===== src/rtl/gb_vga_pkg.sv =====
`default_nettype none
// ============================================================================
// Module   : gb_vga_pkg
// Purpose  : Shared constants and types for the Game Boy VGA scanout path:
//            640x480@60 timing, Game Boy image geometry, framebuffer depth,
//            shade and 4:4:4 RGB types.
// Ports    : none (package)
// Revision : 1.0  initial release
// ============================================================================
package gb_vga_pkg;

    // Horizontal timing, in pixel clocks
    localparam int H_VISIBLE = 640;
    localparam int H_FP      = 16;
    localparam int H_SYNC    = 96;
    localparam int H_BP      = 48;
    localparam int H_TOTAL   = H_VISIBLE + H_FP + H_SYNC + H_BP;   // 800

    // Vertical timing, in lines
    localparam int V_VISIBLE = 480;
    localparam int V_FP      = 10;
    localparam int V_SYNC    = 2;
    localparam int V_BP      = 33;
    localparam int V_TOTAL   = V_VISIBLE + V_FP + V_SYNC + V_BP;   // 525

    // Source image geometry
    localparam int GB_WIDTH  = 160;
    localparam int GB_HEIGHT = 144;
    localparam int SCALE     = 3;
    localparam int FB_DEPTH  = GB_WIDTH * GB_HEIGHT;               // 23040

    // Width of the h/v position counters (covers 0..799)
    localparam int CNT_W     = 10;

    typedef logic [1:0] shade_t;

    typedef struct packed {
        logic [3:0] r;
        logic [3:0] g;
        logic [3:0] b;
    } rgb444_t;

endpackage : gb_vga_pkg
`default_nettype wire


===== src/rtl/gb_vga_timing.sv =====
`default_nettype none
// ============================================================================
// Module   : gb_vga_timing
// Purpose  : 640x480@60 raster counters. Produces the current position and
//            the position-derived strobes (syncs, visible, frame start),
//            all combinational from the registered counters.
// Ports    : clk            pixel clock
//            rst            synchronous active-high reset
//            o_h, o_v       current column / line
//            o_hsync_n      horizontal sync, active-low
//            o_vsync_n      vertical sync, active-low
//            o_visible      position lies in the 640x480 active area
//            o_frame_start  position is (0,0)
// Revision : 1.0  initial release
// ============================================================================
module gb_vga_timing
    import gb_vga_pkg::*;
(
    input  logic             clk,
    input  logic             rst,
    output logic [CNT_W-1:0] o_h,
    output logic [CNT_W-1:0] o_v,
    output logic             o_hsync_n,
    output logic             o_vsync_n,
    output logic             o_visible,
    output logic             o_frame_start
);

    localparam logic [CNT_W-1:0] c_h_last     = CNT_W'(H_TOTAL - 1);
    localparam logic [CNT_W-1:0] c_v_last     = CNT_W'(V_TOTAL - 1);
    localparam logic [CNT_W-1:0] c_h_vis      = CNT_W'(H_VISIBLE);
    localparam logic [CNT_W-1:0] c_v_vis      = CNT_W'(V_VISIBLE);
    localparam logic [CNT_W-1:0] c_hs_start   = CNT_W'(H_VISIBLE + H_FP);
    localparam logic [CNT_W-1:0] c_hs_end     = CNT_W'(H_VISIBLE + H_FP + H_SYNC);
    localparam logic [CNT_W-1:0] c_vs_start   = CNT_W'(V_VISIBLE + V_FP);
    localparam logic [CNT_W-1:0] c_vs_end     = CNT_W'(V_VISIBLE + V_FP + V_SYNC);

    logic [CNT_W-1:0] r_h;
    logic [CNT_W-1:0] r_v;

    always_ff @(posedge clk) begin
        if (rst) begin
            r_h <= '0;
            r_v <= '0;
        end else if (r_h == c_h_last) begin
            r_h <= '0;
            r_v <= (r_v == c_v_last) ? '0 : r_v + 1'b1;
        end else begin
            r_h <= r_h + 1'b1;
        end
    end

    assign o_h           = r_h;
    assign o_v           = r_v;
    assign o_hsync_n     = !((r_h >= c_hs_start) && (r_h < c_hs_end));
    assign o_vsync_n     = !((r_v >= c_vs_start) && (r_v < c_vs_end));
    assign o_visible     = (r_h < c_h_vis) && (r_v < c_v_vis);
    assign o_frame_start = (r_h == '0) && (r_v == '0);

endmodule : gb_vga_timing
`default_nettype wire


===== src/rtl/gb_vga_scanout.sv =====
`default_nettype none
// ============================================================================
// Module   : gb_vga_scanout
// Purpose  : Framebuffer read side for a 160x144 Game Boy image shown 3x
//            scaled and centred in 640x480@60 VGA. Generates read addresses
//            incrementally, maps shades to RGB and delays the syncs so that
//            everything at the pins lags the raster counters by 2 clocks.
// Config   : DMG_PALETTE_EN  defined   -> classic green DMG palette
//                            undefined -> grey palette
// Ports    : VGA_CLK      pixel clock (25.175 MHz)
//            RST          synchronous active-high reset
//            FB_RADDR     framebuffer read address (registered)
//            FB_DOUT      framebuffer read data for the current FB_RADDR
//            VGA_HSYNC    horizontal sync, active-low
//            VGA_VSYNC    vertical sync, active-low
//            VGA_R/G/B    4-bit colour channels
//            FRAME_START  one-cycle pulse with pixel (0,0) at the pins
// Revision : 1.0  initial release
// ============================================================================
module gb_vga_scanout
    import gb_vga_pkg::*;
#(
    parameter int ADDR_WIDTH = 15,
    parameter int DATA_WIDTH = 2,
    parameter int H_OFFSET   = 80,
    parameter int V_OFFSET   = 24
)(
    input  logic                  VGA_CLK,
    input  logic                  RST,
    output logic [ADDR_WIDTH-1:0] FB_RADDR,
    input  logic [DATA_WIDTH-1:0] FB_DOUT,
    output logic                  VGA_HSYNC,
    output logic                  VGA_VSYNC,
    output logic [3:0]            VGA_R,
    output logic [3:0]            VGA_G,
    output logic [3:0]            VGA_B,
    output logic                  FRAME_START
);

    localparam logic [CNT_W-1:0]      c_win_x0   = CNT_W'(H_OFFSET);
    localparam logic [CNT_W-1:0]      c_win_x1   = CNT_W'(H_OFFSET + GB_WIDTH * SCALE - 1);
    localparam logic [CNT_W-1:0]      c_win_y0   = CNT_W'(V_OFFSET);
    localparam logic [CNT_W-1:0]      c_win_y1   = CNT_W'(V_OFFSET + GB_HEIGHT * SCALE - 1);
    localparam logic [1:0]            c_sub_last = 2'(SCALE - 1);
    localparam logic [ADDR_WIDTH-1:0] c_row_step = ADDR_WIDTH'(GB_WIDTH);

    // ---------------------------------------------------------------- timing
    logic [CNT_W-1:0] w_h;
    logic [CNT_W-1:0] w_v;
    logic             w_hsync_n;
    logic             w_vsync_n;
    logic             w_visible;
    logic             w_frame_start;

    gb_vga_timing u_timing (
        .clk           (VGA_CLK),
        .rst           (RST),
        .o_h           (w_h),
        .o_v           (w_v),
        .o_hsync_n     (w_hsync_n),
        .o_vsync_n     (w_vsync_n),
        .o_visible     (w_visible),
        .o_frame_start (w_frame_start)
    );

    logic w_win_row;
    logic w_in_win;
    logic w_line_end;

    assign w_win_row  = (w_v >= c_win_y0) && (w_v <= c_win_y1);
    assign w_in_win   = w_visible && w_win_row && (w_h >= c_win_x0) && (w_h <= c_win_x1);
    assign w_line_end = w_win_row && (w_h == c_win_x1);

    // ------------------------------------------------ address generation (stage 1)
    // r_xsub/r_xidx describe the pixel currently at the counters. They are
    // held at zero outside the window, so they are already correct on the
    // first window column. r_xidx briefly reaches 160 after the last column;
    // that value is never used because the next column is outside the window.
    logic [1:0]            r_xsub;
    logic [7:0]            r_xidx;
    logic [1:0]            r_ysub;
    logic [ADDR_WIDTH-1:0] r_line_base;
    logic [ADDR_WIDTH-1:0] r_raddr;

    always_ff @(posedge VGA_CLK) begin
        if (RST) begin
            r_xsub      <= '0;
            r_xidx      <= '0;
            r_ysub      <= '0;
            r_line_base <= '0;
            r_raddr     <= '0;
        end else begin
            if (w_in_win) begin
                r_raddr <= r_line_base + ADDR_WIDTH'(r_xidx);
                if (r_xsub == c_sub_last) begin
                    r_xsub <= '0;
                    r_xidx <= r_xidx + 8'd1;
                end else begin
                    r_xsub <= r_xsub + 2'd1;
                end
            end else begin
                r_xsub <= '0;
                r_xidx <= '0;
            end

            // Line base steps one source row after its third repeat, and
            // restarts on every line 0 so a frame never inherits stale state.
            if (w_v == '0) begin
                r_ysub      <= '0;
                r_line_base <= '0;
            end else if (w_line_end) begin
                if (r_ysub == c_sub_last) begin
                    r_ysub      <= '0;
                    r_line_base <= r_line_base + c_row_step;
                end else begin
                    r_ysub <= r_ysub + 2'd1;
                end
            end
        end
    end

    assign FB_RADDR = r_raddr;

    // ------------------------------------------------------------- palette
    rgb444_t w_pal;

    always_comb begin
        w_pal = '0;
        case (shade_t'(FB_DOUT))
`ifdef DMG_PALETTE_EN
            2'd0:    w_pal = {4'h9, 4'hB, 4'h1};
            2'd1:    w_pal = {4'h8, 4'hA, 4'h1};
            2'd2:    w_pal = {4'h3, 4'h6, 4'h3};
            default: w_pal = {4'h0, 4'h3, 4'h0};
`else
            2'd0:    w_pal = {4'hF, 4'hF, 4'hF};
            2'd1:    w_pal = {4'hA, 4'hA, 4'hA};
            2'd2:    w_pal = {4'h5, 4'h5, 4'h5};
            default: w_pal = {4'h0, 4'h0, 4'h0};
`endif
        endcase
    end

    // ------------------------------------------------------ output pipeline
    // Stage 1 travels alongside FB_RADDR; stage 2 is the pin register.
    // r_vld1 keeps the pins at their idle values for the first two clocks
    // after reset while the pipeline refills.
    logic    r_vld1;
    logic    r_hs1;
    logic    r_vs1;
    logic    r_win1;
    logic    r_fs1;
    logic    r_hs2;
    logic    r_vs2;
    logic    r_fs2;
    rgb444_t r_rgb2;

    always_ff @(posedge VGA_CLK) begin
        if (RST) begin
            r_vld1 <= 1'b0;
            r_hs1  <= 1'b1;
            r_vs1  <= 1'b1;
            r_win1 <= 1'b0;
            r_fs1  <= 1'b0;
            r_hs2  <= 1'b1;
            r_vs2  <= 1'b1;
            r_fs2  <= 1'b0;
            r_rgb2 <= '0;
        end else begin
            r_vld1 <= 1'b1;
            r_hs1  <= w_hsync_n;
            r_vs1  <= w_vsync_n;
            r_win1 <= w_in_win;
            r_fs1  <= w_frame_start;
            if (r_vld1) begin
                r_hs2  <= r_hs1;
                r_vs2  <= r_vs1;
                r_fs2  <= r_fs1;
                r_rgb2 <= r_win1 ? w_pal : '0;
            end else begin
                r_hs2  <= 1'b1;
                r_vs2  <= 1'b1;
                r_fs2  <= 1'b0;
                r_rgb2 <= '0;
            end
        end
    end

    assign VGA_HSYNC   = r_hs2;
    assign VGA_VSYNC   = r_vs2;
    assign FRAME_START = r_fs2;
    assign VGA_R       = r_rgb2.r;
    assign VGA_G       = r_rgb2.g;
    assign VGA_B       = r_rgb2.b;

endmodule : gb_vga_scanout
`default_nettype wire


===== config.mk =====
export PLATFORM = ihp-sg13g2
export DESIGN_NAME = gb_vga_scanout
export DESIGN_NICKNAME = d
export VERILOG_FILES = /design/src/rtl/gb_vga_pkg.sv /design/src/rtl/gb_vga_timing.sv /design/src/rtl/gb_vga_scanout.sv
export SDC_FILE = /design/constraint.sdc
export NUM_CORES = 1
export LEC_CHECK = 0
export ABC_AREA = 1
export BUFFER_PORTS_ARGS = -buffer_cell sg13g2_buf_2
export CORE_UTILIZATION = 42
export DETAILED_ROUTE_END_ITERATION = 10
export GPL_ROUTABILITY_DRIVEN = 1
export HOLD_SLACK_MARGIN = 0.03
export PLACE_DENSITY = 0.74
export SLEW_MARGIN = 20
export SYNTH_ARGS = -nofsm -noshare
export SYNTH_HDL_FRONTEND = slang
export SYNTH_HIERARCHICAL = 1
export SYNTH_SLANG_ARGS = --single-unit

===== constraint.sdc =====
create_clock -name VGA_CLK -period 1.4 [get_ports VGA_CLK]
set_clock_uncertainty 0.15 [all_clocks]
set_input_delay 0.14 -clock VGA_CLK [delete_from_list [all_inputs] [get_ports VGA_CLK]]
set_output_delay 0.14 -clock VGA_CLK [all_outputs]
set_load 0.02 [all_outputs]

==> metrics.yaml, run 1 <==
wl_metal2_um: 6430
cp.arrival_ns: 1.50
cp_top_family: "compound AO/OA/AOI/OAI gates"
tapCellCount: 0
crit_type: "reg -> reg"
grt_first_pass_wirelength_um: 17900
start_util_pct: 43.0
cts.clk_slew.worst_paths_ns: 0.03
drc_errors: 0
synth.avg_cell_area_um2: 15.2
cts.sinks: 67
crit_buf_inv: 5
via_count: 3119
post-route-min-period_ns: 1.43
ys_top_cells_by_count: "dfrbpq_1, nand2_1, inv_1, a21oi_1, nor2_1"
hold_violations: 0
critPathMaxStageDelay_ns: 0.19
metal4RoutedLength_um: 387
ys_warn_count: 4
diodes: 0
synth_comb_area_leader: "simple AND/OR/NAND/NOR gates"
ys_seq_elements: 67
synth_simple_gate_area_share_pct: 26.8
ios: 34
final.setup.worst_slack_ns: -0.0314
dp_slack_ns: -0.0977
wl_metal3_um: 4470
yosysMostFrequentCell: "dfrbpq_1"
row_count: 32
yosys.area.top_type: "dfrbpq_1"
clock_path_buffers: 2
synth_cell_type_count: 30
grt.total_usage_pct: 6.20
root_buffer: "buf_4"
critPathLaunch: "u_timing/o_h[8]"
top_layer_used: "Metal4"
ff2ff_path_depth: 12
synth_top_area_share_pct: 51.6
drv_fanout: 1
die_w_um: 158
synthTopCellsByArea: "dfrbpq_1, nand2_1, a21oi_1, nor2_1, xnor2_1"
cts_tree: "built"
finalMaxSlewViolations: 0
antenna_found_initial: 0
syn_to_final_growth_pct: 31.9
min_from: "r_fs1"
grt_pass1_vias: 3141
chipHeight_um: 158
die-area_um2: 25000
reg2reg_from: "u_timing/o_h[8]"
cp.required_ns: 1.47
r2r-end: "FB_RADDR[10]"
wl_um: 11300
violations: "fanout limit, setup timing"
fin_crit_sh_pct: 102
setup_viol_count_final: 3
gp_congestion: 0.436
place_hpwl_um: 8120
r2r_setup_slack_ns: -0.03
post_drt_wl_per_cell_um: 18.8
cts_made_buffers: 17
synth_area_um2: 6360
fin_nets: 595
synthFlopType: "dfrbpq_1"
drtIter0Drc: 147
crit_chain: "inv_2 > nand2_2 > a221oi_1 > o21ai_1 > nor3_2 > nand2_2 > inv_4 > buf_2 > buf_1 > buf_1 > o21ai_1 > nor2_1"
endpoint: "FB_RADDR[10]"
endpoint_kind: "flip-flop"
via_per_inst: 5.18
synth_cells: 418
grt_max_degree: 17
slowest_stage: "dfrbpq_2"
tightest_slew_ns: 0.205
power.density_nw_per_um2: 489
cp-start-kind: "flip-flop"
port_buffers: 33
antenna_left: 0
cp_max_fo: 5
p_leak_uw: 0.448
dr.pass1.iters: 4
fmax_mhz: 699
rsz0062_at_grt: "true"
synth_compound_area_share_pct: 9.92
path_depth: 12
grt-ovfl-total: 0
fin_setup_tns_ns: -0.0535
vdd_drop_max_v: 0.0111
total_power_uw: 4110
max_slew_margin_pct: 91.8
maxCapViolations: 0
status: "complete, but fails checks"
synth-seq-area-share_pct: 51.6
coreArea_um2: 14800
yosys.area_share.xor_xnor_pct: 5.02
drive_gt1_share_pct: 20.9
h-tree-depth: 4
hold_path_class: "reg -> reg"
synthMuxAreaShare_pct: 0
insertion_delay_ns: 0.34
-- sequential cells by signal, indices dropped and copies added, names as in the netlist --
| name | count |
|---|---|
| r_hs1 | 1 |
| r_xsub | 2 |
| u_timing/o_v | 10 |
| r_xidx | 8 |
| FRAME_START | 1 |
| FB_RADDR | 15 |
| r_line_base | 10 |
| r_ysub | 2 |
| r_vs1 | 1 |
| r_win1 | 1 |
| r_fs1 | 1 |
| u_timing/o_h | 10 |
| VGA_R | 2 |
| VGA_VSYNC | 1 |
| VGA_HSYNC | 1 |
| r_vld1 | 1 |
-- timing repair --
action,in CTS,in global routing
setup buffers,0,18
pin swaps,3,18
hold endpoints to repair,17,0
gates resized for setup,11,32
hold buffers,8,0
setup endpoints to repair,29,36
-- where the power goes --
part           internal [uW]  switching [uW]
combinational           28.1            54.6
sequential              2580            2.31
clock                    888             551
total                   3500             608
-- through the flow --
step	hold slack (ns)	area [um^2]	instances	utilization, %
3_3_place_gp	0.0992	7420	547	50.1
2_1_floorplan	0.0427	6830	483	-
5_1_grt	0.116	8400	602	56.7
6_report	0.114	8400	602	56.7
3_5_place_dp	0.106	7420	547	50.1
4_1_cts	0.115	8080	585	54.5
-- area by class of cell --
cell class	count	area [um^2]
clock buffer	17	392
clock inverter	13	70.8
fill	800	6410
inverter	48	281
multi-input combinational	285	2800
sequential	67	3290
tie	67	486
timing repair buffer	105	1070
-- per-layer routing --
layer | vias to the layer above | GRT usage [%]
Metal1 | 1701 | -
Metal5 | - | 0
Metal4 | 0 | 0
Metal2 | 1352 | 16.6
Metal3 | 66 | 9.03
-- logic make-up after synthesis --
kind of cell / Yosys count
flip-flops: 67
AO/OA/AOI/OAI: 69
buffers and inverters: 64
other: 2
XOR/XNOR: 22
AND/OR/NAND/NOR: 194
-- cell usage in the layout (no fill, tap or decap), types with 6 or more instances in the layout --
master         Yosys  routed
tiehi              2      67
dfrbpq_1          67      62
inv_1             45      54
nand2_1           57      52
buf_1             12      46
a21oi_1           42      41
buf_2              3      40
nor2_1            38      37
o21ai_1           26      26
buf_8              1      22
xnor2_1           19      19
nor3_2             5      15
nand2_2            9      14
nand3_1           13      13
nor3_1            21      11
nor2b_1           13       9
dlygate4sd3_1      0       8
nor2b_2            3       7
nand2b_1           7       7
nor2_2             5       6
-- worst min path at each step --
stage,end,slack [ns],cells after the start
6_report,FRAME_START,0.11,1
5_1_grt,VGA_HSYNC,0.12,1
4_1_cts,FRAME_START,0.11,1
3_5_place_dp,FRAME_START,0.11,1
3_3_place_gp,FRAME_START,0.1,1
2_1_floorplan,u_timing/o_v[5],0.04,1
No activity file was read; power rests on OpenSTA's default activity.
==> inputs of run 2 (changes only) <==
- ABC_AREA: 1 -> not set
==> run 2 against run 1 <==
  * The run still ends with fanout limit, setup timing unresolved
  * First-iteration DRC count increased by 37%
  * Critical path depth fell by 2
  * Sequential power about the same
  * Cell area decreased by 1.4%
  * Core utilization down 1.7 points
  * Clock power barely moved
  * Sequential cell count unchanged
  * Sequential share of layout area grew 0.49 points
  * Critical endpoint is now r_ysub[0]
  * Highest routed layer unchanged
==> metrics.yaml, run 2 <==
ios: 34  # unchanged
crit_chain: "or3_1 > a221oi_1 > buf_2 > buf_1 > buf_2 > nand2_2 > buf_1 > buf_1 > nand2_1 > a21oi_2"
synth.avg_cell_area_um2: 16.9  # +11%
cts.clk_slew.worst_paths_ns: 0.03  # about the same
yosysMostFrequentCell: "dfrbpq_1"
tapCellCount: 0  # unchanged
row_count: 32  # unchanged
maxCapViolations: 0  # unchanged
grt_first_pass_wirelength_um: 17500  # -2.5%
synthTopCellsByArea: "dfrbpq_1, nor2_1, xnor2_1, a21oi_1, nand3_1"
synthFlopType: "dfrbpq_1"
synth_area_um2: 6550  # +2.9%
max_slew_margin_pct: 89.9  # -1.9 points
clock_path_buffers: 2  # unchanged
drc_errors: 0  # unchanged
slowest_stage: "dfrbpq_2"
synth_cell_type_count: 34  # +13%
root_buffer: "buf_4"
antenna_left: 0  # unchanged
start_util_pct: 43.6  # +0.58 points
fin_setup_tns_ns: -0.0691  # -0.0157 ns
ys_top_cells_by_count: "dfrbpq_1, nor2_1, a21oi_1, nand2_1, nand3_1"
post-route-min-period_ns: 1.42  # -0.00883 ns
cp.required_ns: 1.45  # -0.02 ns
grt_pass1_vias: 2948  # -6.1%
rsz0062_at_grt: "true"
synth_top_area_share_pct: 50.1  # -1.5 points
cp_top_family: "buffers and inverters"
reg2reg_from: "u_timing/o_v[3]"
post_drt_wl_per_cell_um: 19.2  # +2.2%
synth_cells: 388  # -7.2%
power.density_nw_per_um2: 496  # +1.4%
wl_um: 10700  # -4.9%
hold_violations: 0  # unchanged
r2r-end: "r_ysub[0]"
vdd_drop_max_v: 0.00697  # -37%
grt.total_usage_pct: 5.81  # -0.39 points
dp_slack_ns: -0.00780  # +0.0899 ns
yosys.area.top_type: "dfrbpq_1"
dr.pass1.iters: 4  # unchanged
ff2ff_path_depth: 10  # -2
chipHeight_um: 160  # +1.1%
ys_warn_count: 4  # unchanged
place_hpwl_um: 7990  # -1.6%
cp.arrival_ns: 1.48  # -0.02 ns
drive_gt1_share_pct: 17.5  # -3.4 points
synth-seq-area-share_pct: 50.1  # -1.5 points
diodes: 0  # unchanged
final_common_cell: "tiehi"
via_per_inst: 5.33  # +2.9%
ys_seq_elements: 67  # unchanged
antenna_found_initial: 0  # unchanged
die_w_um: 160  # +1.1%
tightest_slew_ns: 0.253  # +0.0477 ns
whs_endpoint: "FRAME_START"
hold_depth: 1  # unchanged
h-tree-depth: 4  # unchanged
violations: "fanout limit, setup timing"
endpoint_kind: "flip-flop"
finalMaxSlewViolations: 0  # unchanged
hold_path_class: "reg -> reg"
fin_crit_sh_pct: 102  # -0.63 points
syn_to_final_growth_pct: 26.4
gp_congestion: 0.469  # +7.8%
critPathMaxStageDelay_ns: 0.19  # about the same
cts_made_buffers: 17  # unchanged
layout_common_cells: "tiehi, dfrbpq_1, buf_1"
drtIter0Drc: 201  # +37%
grt-ovfl-total: 0  # unchanged
crit_buf_inv: 5  # unchanged
largest_register_ffs: 15  # unchanged
setup_viol_count_final: 5  # +2
cts.sinks: 67  # unchanged
insertion_delay_ns: 0.33  # about the same
cp_common_cell: "buf_1"
die-area_um2: 25600  # +2.3%
r2r_setup_slack_ns: -0.02  # about the same
status: "complete, but fails checks"
via_count: 2985  # -4.3%
cp_max_fo: 5  # unchanged
port_buffers: 33  # unchanged
p_leak_uw: 0.472  # +5.3%
fin_nets: 553  # -7.1%
min_from: "r_fs1"
cp-start-kind: "flip-flop"
fmax_mhz: 703  # +0.62%
crit_type: "reg -> reg"
cts_tree: "built"
grt_max_degree: 17  # unchanged
final.setup.worst_slack_ns: -0.0226  # +0.00883 ns
n_fill_cell: 805  # +0.63%
coreArea_um2: 15000  # +1.6%
drv_fanout: 1  # unchanged
==> run 2: changes by cell type in the layout (fill, tap and decap cells not counted), sizes merged, moves of 6 or more <==
cell	delta
and4	+7
and2	+8
nand4	+12
or3	+6
a21oi	-18
o21ai	-6
nand3	+8
xor2	+10
nand2	-40
mux2	+7
inv	-36
nor3	-7
==> run 2: stage by stage <==
step	power, uW	area, um^2	instances	hold slack, ns	utilization [%]
final	4110	8280	560	0.108	55.0
after global routing	4240	8280	560	0.119	55.0
after CTS	4140	7950	547	0.106	52.9
after detailed placement	2680	7420	511	0.100	49.3
after global placement	2680	7420	511	0.0995	49.3
after floorplan	2660	7020	453	0.0459	-
==> run 2: worst max-delay path by stage <==
stage                    start  cells after the start               to  slack, ns
5_1_grt        u_timing/o_v[3]                     10        r_ysub[0]      -0.12
3_3_place_gp   u_timing/o_v[3]                      7  r_line_base[12]       0.04
2_1_floorplan  u_timing/o_v[3]                      8      FB_RADDR[7]      0.004
6_report       u_timing/o_v[3]                     10        r_ysub[0]      -0.02
4_1_cts        u_timing/o_v[3]                      7  r_line_base[12]      0.004
3_5_place_dp   u_timing/o_v[3]                      7  r_line_base[12]     -0.008
==> run 2: cells by family (layout without fill, tap and decap cells) <==
logic type	count (synthesis)	count (layout)	synth area share [%]
buf+inv	40	147	6.40
compound gates	47	47	6.73
xor+xnor	32	32	7.09
other cells	2	67	0.222
simple gates	193	193	27.5
mux	7	7	1.94
flops	67	67	50.1
==> run 2: final cells by class <==
class / count / area, um^2 / area share (%)
Multi-Input combinational cell: 279 / 2930 / 35.4
Clock inverter: 13 / 70.8 / 0.855
Timing Repair Buffer: 105 / 1040 / 12.6
Tie cell: 67 / 486 / 5.87
Sequential cell: 67 / 3290 / 39.7
Clock buffer: 17 / 392 / 4.73
Inverter: 12 / 65.3 / 0.789
==> run 2: per-layer routing <==
metal	vias up	GRT usage, %	routed length (um)
Metal5	-	0	0
Metal2	1291	16.0	6380
Metal1	1653	-	-
Metal4	0	0	232
Metal3	41	8.19	4130
==> run 2: repair_timing <==
item                                    4_1_cts  5_1_grt
setup buffers                                 3       13
endpoints found under the hold margin         7        0
hold buffers                                  3        0
endpoints found under the setup margin        6       39
resized for setup                             1       36
pin swaps                                     1       17
==> run 2: where the power goes <==
| group | switching [uW] | total, uW | internal (uW) |
|---|---|---|---|
| sequential | 3.52 | 2590 | 2590 |
| combinational | 52.0 | 74.5 | 22.5 |
| clock | 558 | 1450 | 887 |
==> inputs of run 3 (changes only) <==
--- a/config.mk
+++ b/config.mk
@@ -11,3 +11,3 @@
 export GPL_ROUTABILITY_DRIVEN = 1
-export HOLD_SLACK_MARGIN = 0.03
+export HOLD_SLACK_MARGIN = 0.12
 export PLACE_DENSITY = 0.74
==> constraint.sdc (replaced) <==
create_clock -name VGA_CLK -period 1.4 [get_ports VGA_CLK]
set_clock_uncertainty 0.15 [all_clocks]
set_input_delay 0.07 -clock VGA_CLK [delete_from_list [all_inputs] [get_ports VGA_CLK]]
set_output_delay 0.07 -clock VGA_CLK [all_outputs]
set_load 0.02 [all_outputs]
==> run 3 against run 2 <==
  * The run still ends with fanout limit, setup timing unresolved
  * Sequential share of layout area decreased by 0.28 points
  * Cell area increased by 0.94%
  * Cell count increased by 0.89%
  * Non-clock buffer count increased by 5
  * Critical path depth decreased by 2
  * Register-to-register slack about the same
  * Fmax increased by 0.59%
  * Wire length increased by 4.9%
  * Clock power about the same
  * Via count increased by 2.2%
  * Sequential cell count unchanged
  * Largest cell class unchanged
  * Largest power group unchanged
  * Highest routed layer unchanged
==> metrics.yaml, run 3 (same netlist as run 2, synthesis figures left out) <==
status: "complete, but fails checks"
violations: "fanout limit, setup timing"
gp_congestion: 0.471  # +0.36%
antenna_left: 0  # unchanged
final.setup.worst_slack_ns: -0.0142  # +0.00835 ns
grt_max_degree: 17  # unchanged
post_drt_wl_per_cell_um: 19.9  # +4.0%
post-route-min-period_ns: 1.41  # -0.00835 ns
p_leak_uw: 0.460  # -2.6%
fmax_mhz: 707  # +0.59%
syn_to_final_growth_pct: 27.6
drtIter0Drc: 221  # +10%
setup_viol_count_final: 1  # -4
min_from: "r_xsub[0]"
drc_errors: 0  # unchanged
hold_violations: 0  # unchanged
rsz0062_at_grt: "true"
place_hpwl_um: 8110  # +1.5%
start_util_pct: 43.6  # unchanged
drive_gt1_share_pct: 17.7  # +0.20 points
fin_nets: 558  # +0.90%
fin_crit_sh_pct: 101  # -0.60 points
cts.sinks: 67  # unchanged
power.density_nw_per_um2: 494  # -0.52%
multi_input_area_um2: 2940  # +0.31%
critPathLaunch: "u_timing/o_v[3]"
power.switching_uw: 623  # +1.5%
root_buffer: "buf_4"
maxCapViolations: 0  # unchanged
endpoint_kind: "flip-flop"
cp-start-kind: "flip-flop"
clock_path_buffers: 2  # unchanged
dp_slack_ns: -0.0479  # -0.0401 ns
die_w_um: 160  # unchanged
cts_made_buffers: 17  # unchanged
regArea_um2: 3290  # +0.22%
crit_type: "reg -> reg"
clkPwrFrac_pct: 35.2  # about the same
row_count: 32  # unchanged
grt-ovfl-total: 0  # unchanged
vdd_drop_max_v: 0.00969  # +39%
grt.total_usage_pct: 6.04  # +0.23 points
cp.arrival_ns: 1.47  # about the same
antenna_found_initial: 0  # unchanged
p_comb_share_pct: 2.0  # +0.2 points
cp_max_fo: 8  # +3
tightest_slew_ns: 0.256  # +0.00302 ns
cts_tree: "built"
grt_first_pass_wirelength_um: 17900  # +2.7%
cts.clk_slew.worst_paths_ns: 0.03  # about the same
placed_cells: 511  # unchanged
pwr-share-seq_pct: 62.8  # -0.2 points
via_per_inst: 5.40  # +1.3%
drv_fanout: 1  # unchanged
via_count: 3051  # +2.2%
h-tree-depth: 4  # unchanged
ios: 34  # unchanged
coreArea_um2: 15000  # unchanged
cp.required_ns: 1.46  # about the same
port_buffers: 33  # unchanged
insertion_delay_ns: 0.33  # about the same
layout_common_cells: "tiehi, dfrbpq_1, buf_1"
reg2reg_from: "u_timing/o_v[3]"
max_slew_margin_pct: 89.8  # -0.12 points
wl_um: 11300  # +4.9%
dr.pass1.iters: 4  # unchanged
fin_cells: 565  # +0.89%
tapCellCount: 0  # unchanged
die-area_um2: 25600  # unchanged
largest_register_ffs: 15  # unchanged
finalMaxSlewViolations: 0  # unchanged
p_int_uw: 3500  # +0.23%
n_fill_cell: 843  # +4.7%
diodes: 0  # unchanged
final_common_cell: "tiehi"
p_sw_share_pct: 15.1  # +0.16 points
hold_path_class: "reg -> reg"
grt_pass1_vias: 3040  # +3.1%
chipHeight_um: 160  # unchanged
==> run 3: cell count changes in the layout (fill, tap and decap cells not counted), moves of 2 or more <==
cell	change
nor2_2	-5
dfrbpq_2	+4
buf_4	-2
dfrbpq_1	-4
a21oi_1	-2
a21oi_2	+2
dlygate4sd3_1	+6
nor3_1	-2
nor2_1	+5
nor3_2	+2
==> run 3: per-layer routing <==
layer,track usage [%],vias up,routed length (um)
Metal5,0,-,0
Metal4,0,0,244
Metal3,8.77,65,4350
Metal2,16.3,1331,6670
Metal1,-,1655,-
==> run 3: timing repair <==
| action | 4_1_cts | 5_1_grt |
|---|---|---|
| gates cloned | 0 | 0 |
| setup buffers | 3 | 12 |
| resized for setup | 3 | 38 |
| pin swaps | 3 | 19 |
| endpoints found under the hold margin | 61 | 1 |
| hold buffers | 8 | 1 |
| setup endpoints to repair | 11 | 38 |
==> run 3: path summary, 6_finish.rpt <==
check	slack, ns	end	cells past startpoint
worst max-delay path	-0.01	r_line_base[12]	8
worst min register to register	0.12	r_xsub[0]	1
worst max register to register	-0.01	r_line_base[12]	8
worst min-delay path	0.12	r_xsub[0]	1
==> run 3: power by group through the flow <==
stage,clock (uW),sequential [uW],combinational (uW)
2_1_floorplan,0,2620,44.4
3_3_place_gp,0,2610,63.9
3_5_place_dp,0,2620,65.3
4_1_cts,1500,2590,77.5
5_1_grt,1610,2590,92.6
6_report,1450,2590,81.5
==> run 3: area by class of cell <==
class | instances | share of cell area (%)
multi-input cells | 279 | 35.2
flip-flops and latches | 67 | 39.4
repair buffers | 110 | 13.2
inverters | 12 | 0.782
tie cells | 67 | 5.82
clock buffers | 17 | 4.69
clock inverters | 13 | 0.847
==> run 3: through the flow <==
step                hold WS (ns)  power (uW)  instance area, um^2  TNS (ns)  utilization (%)
floorplan                -0.0241        2660                 7020         0                -
global placement          0.0347        2680                 7400         0             49.2
detailed placement        0.0368        2680                 7400    -0.163             49.2
CTS                        0.128        4160                 8020  -0.00127             53.4
global route               0.146        4290                 8360    -0.671             55.6
finish                     0.124        4130                 8360   -0.0142             55.6
==> run 3: critical path, cell delays in order, from the launching register on <==
cell	delay (ns)
dfrbpq_2	0.19
or3_1	0.16
a221oi_1	0.19
buf_2	0.14
nand4_1	0.09
buf_2	0.14
buf_1	0.08
o21ai_1	0.09
a21oi_1	0.07
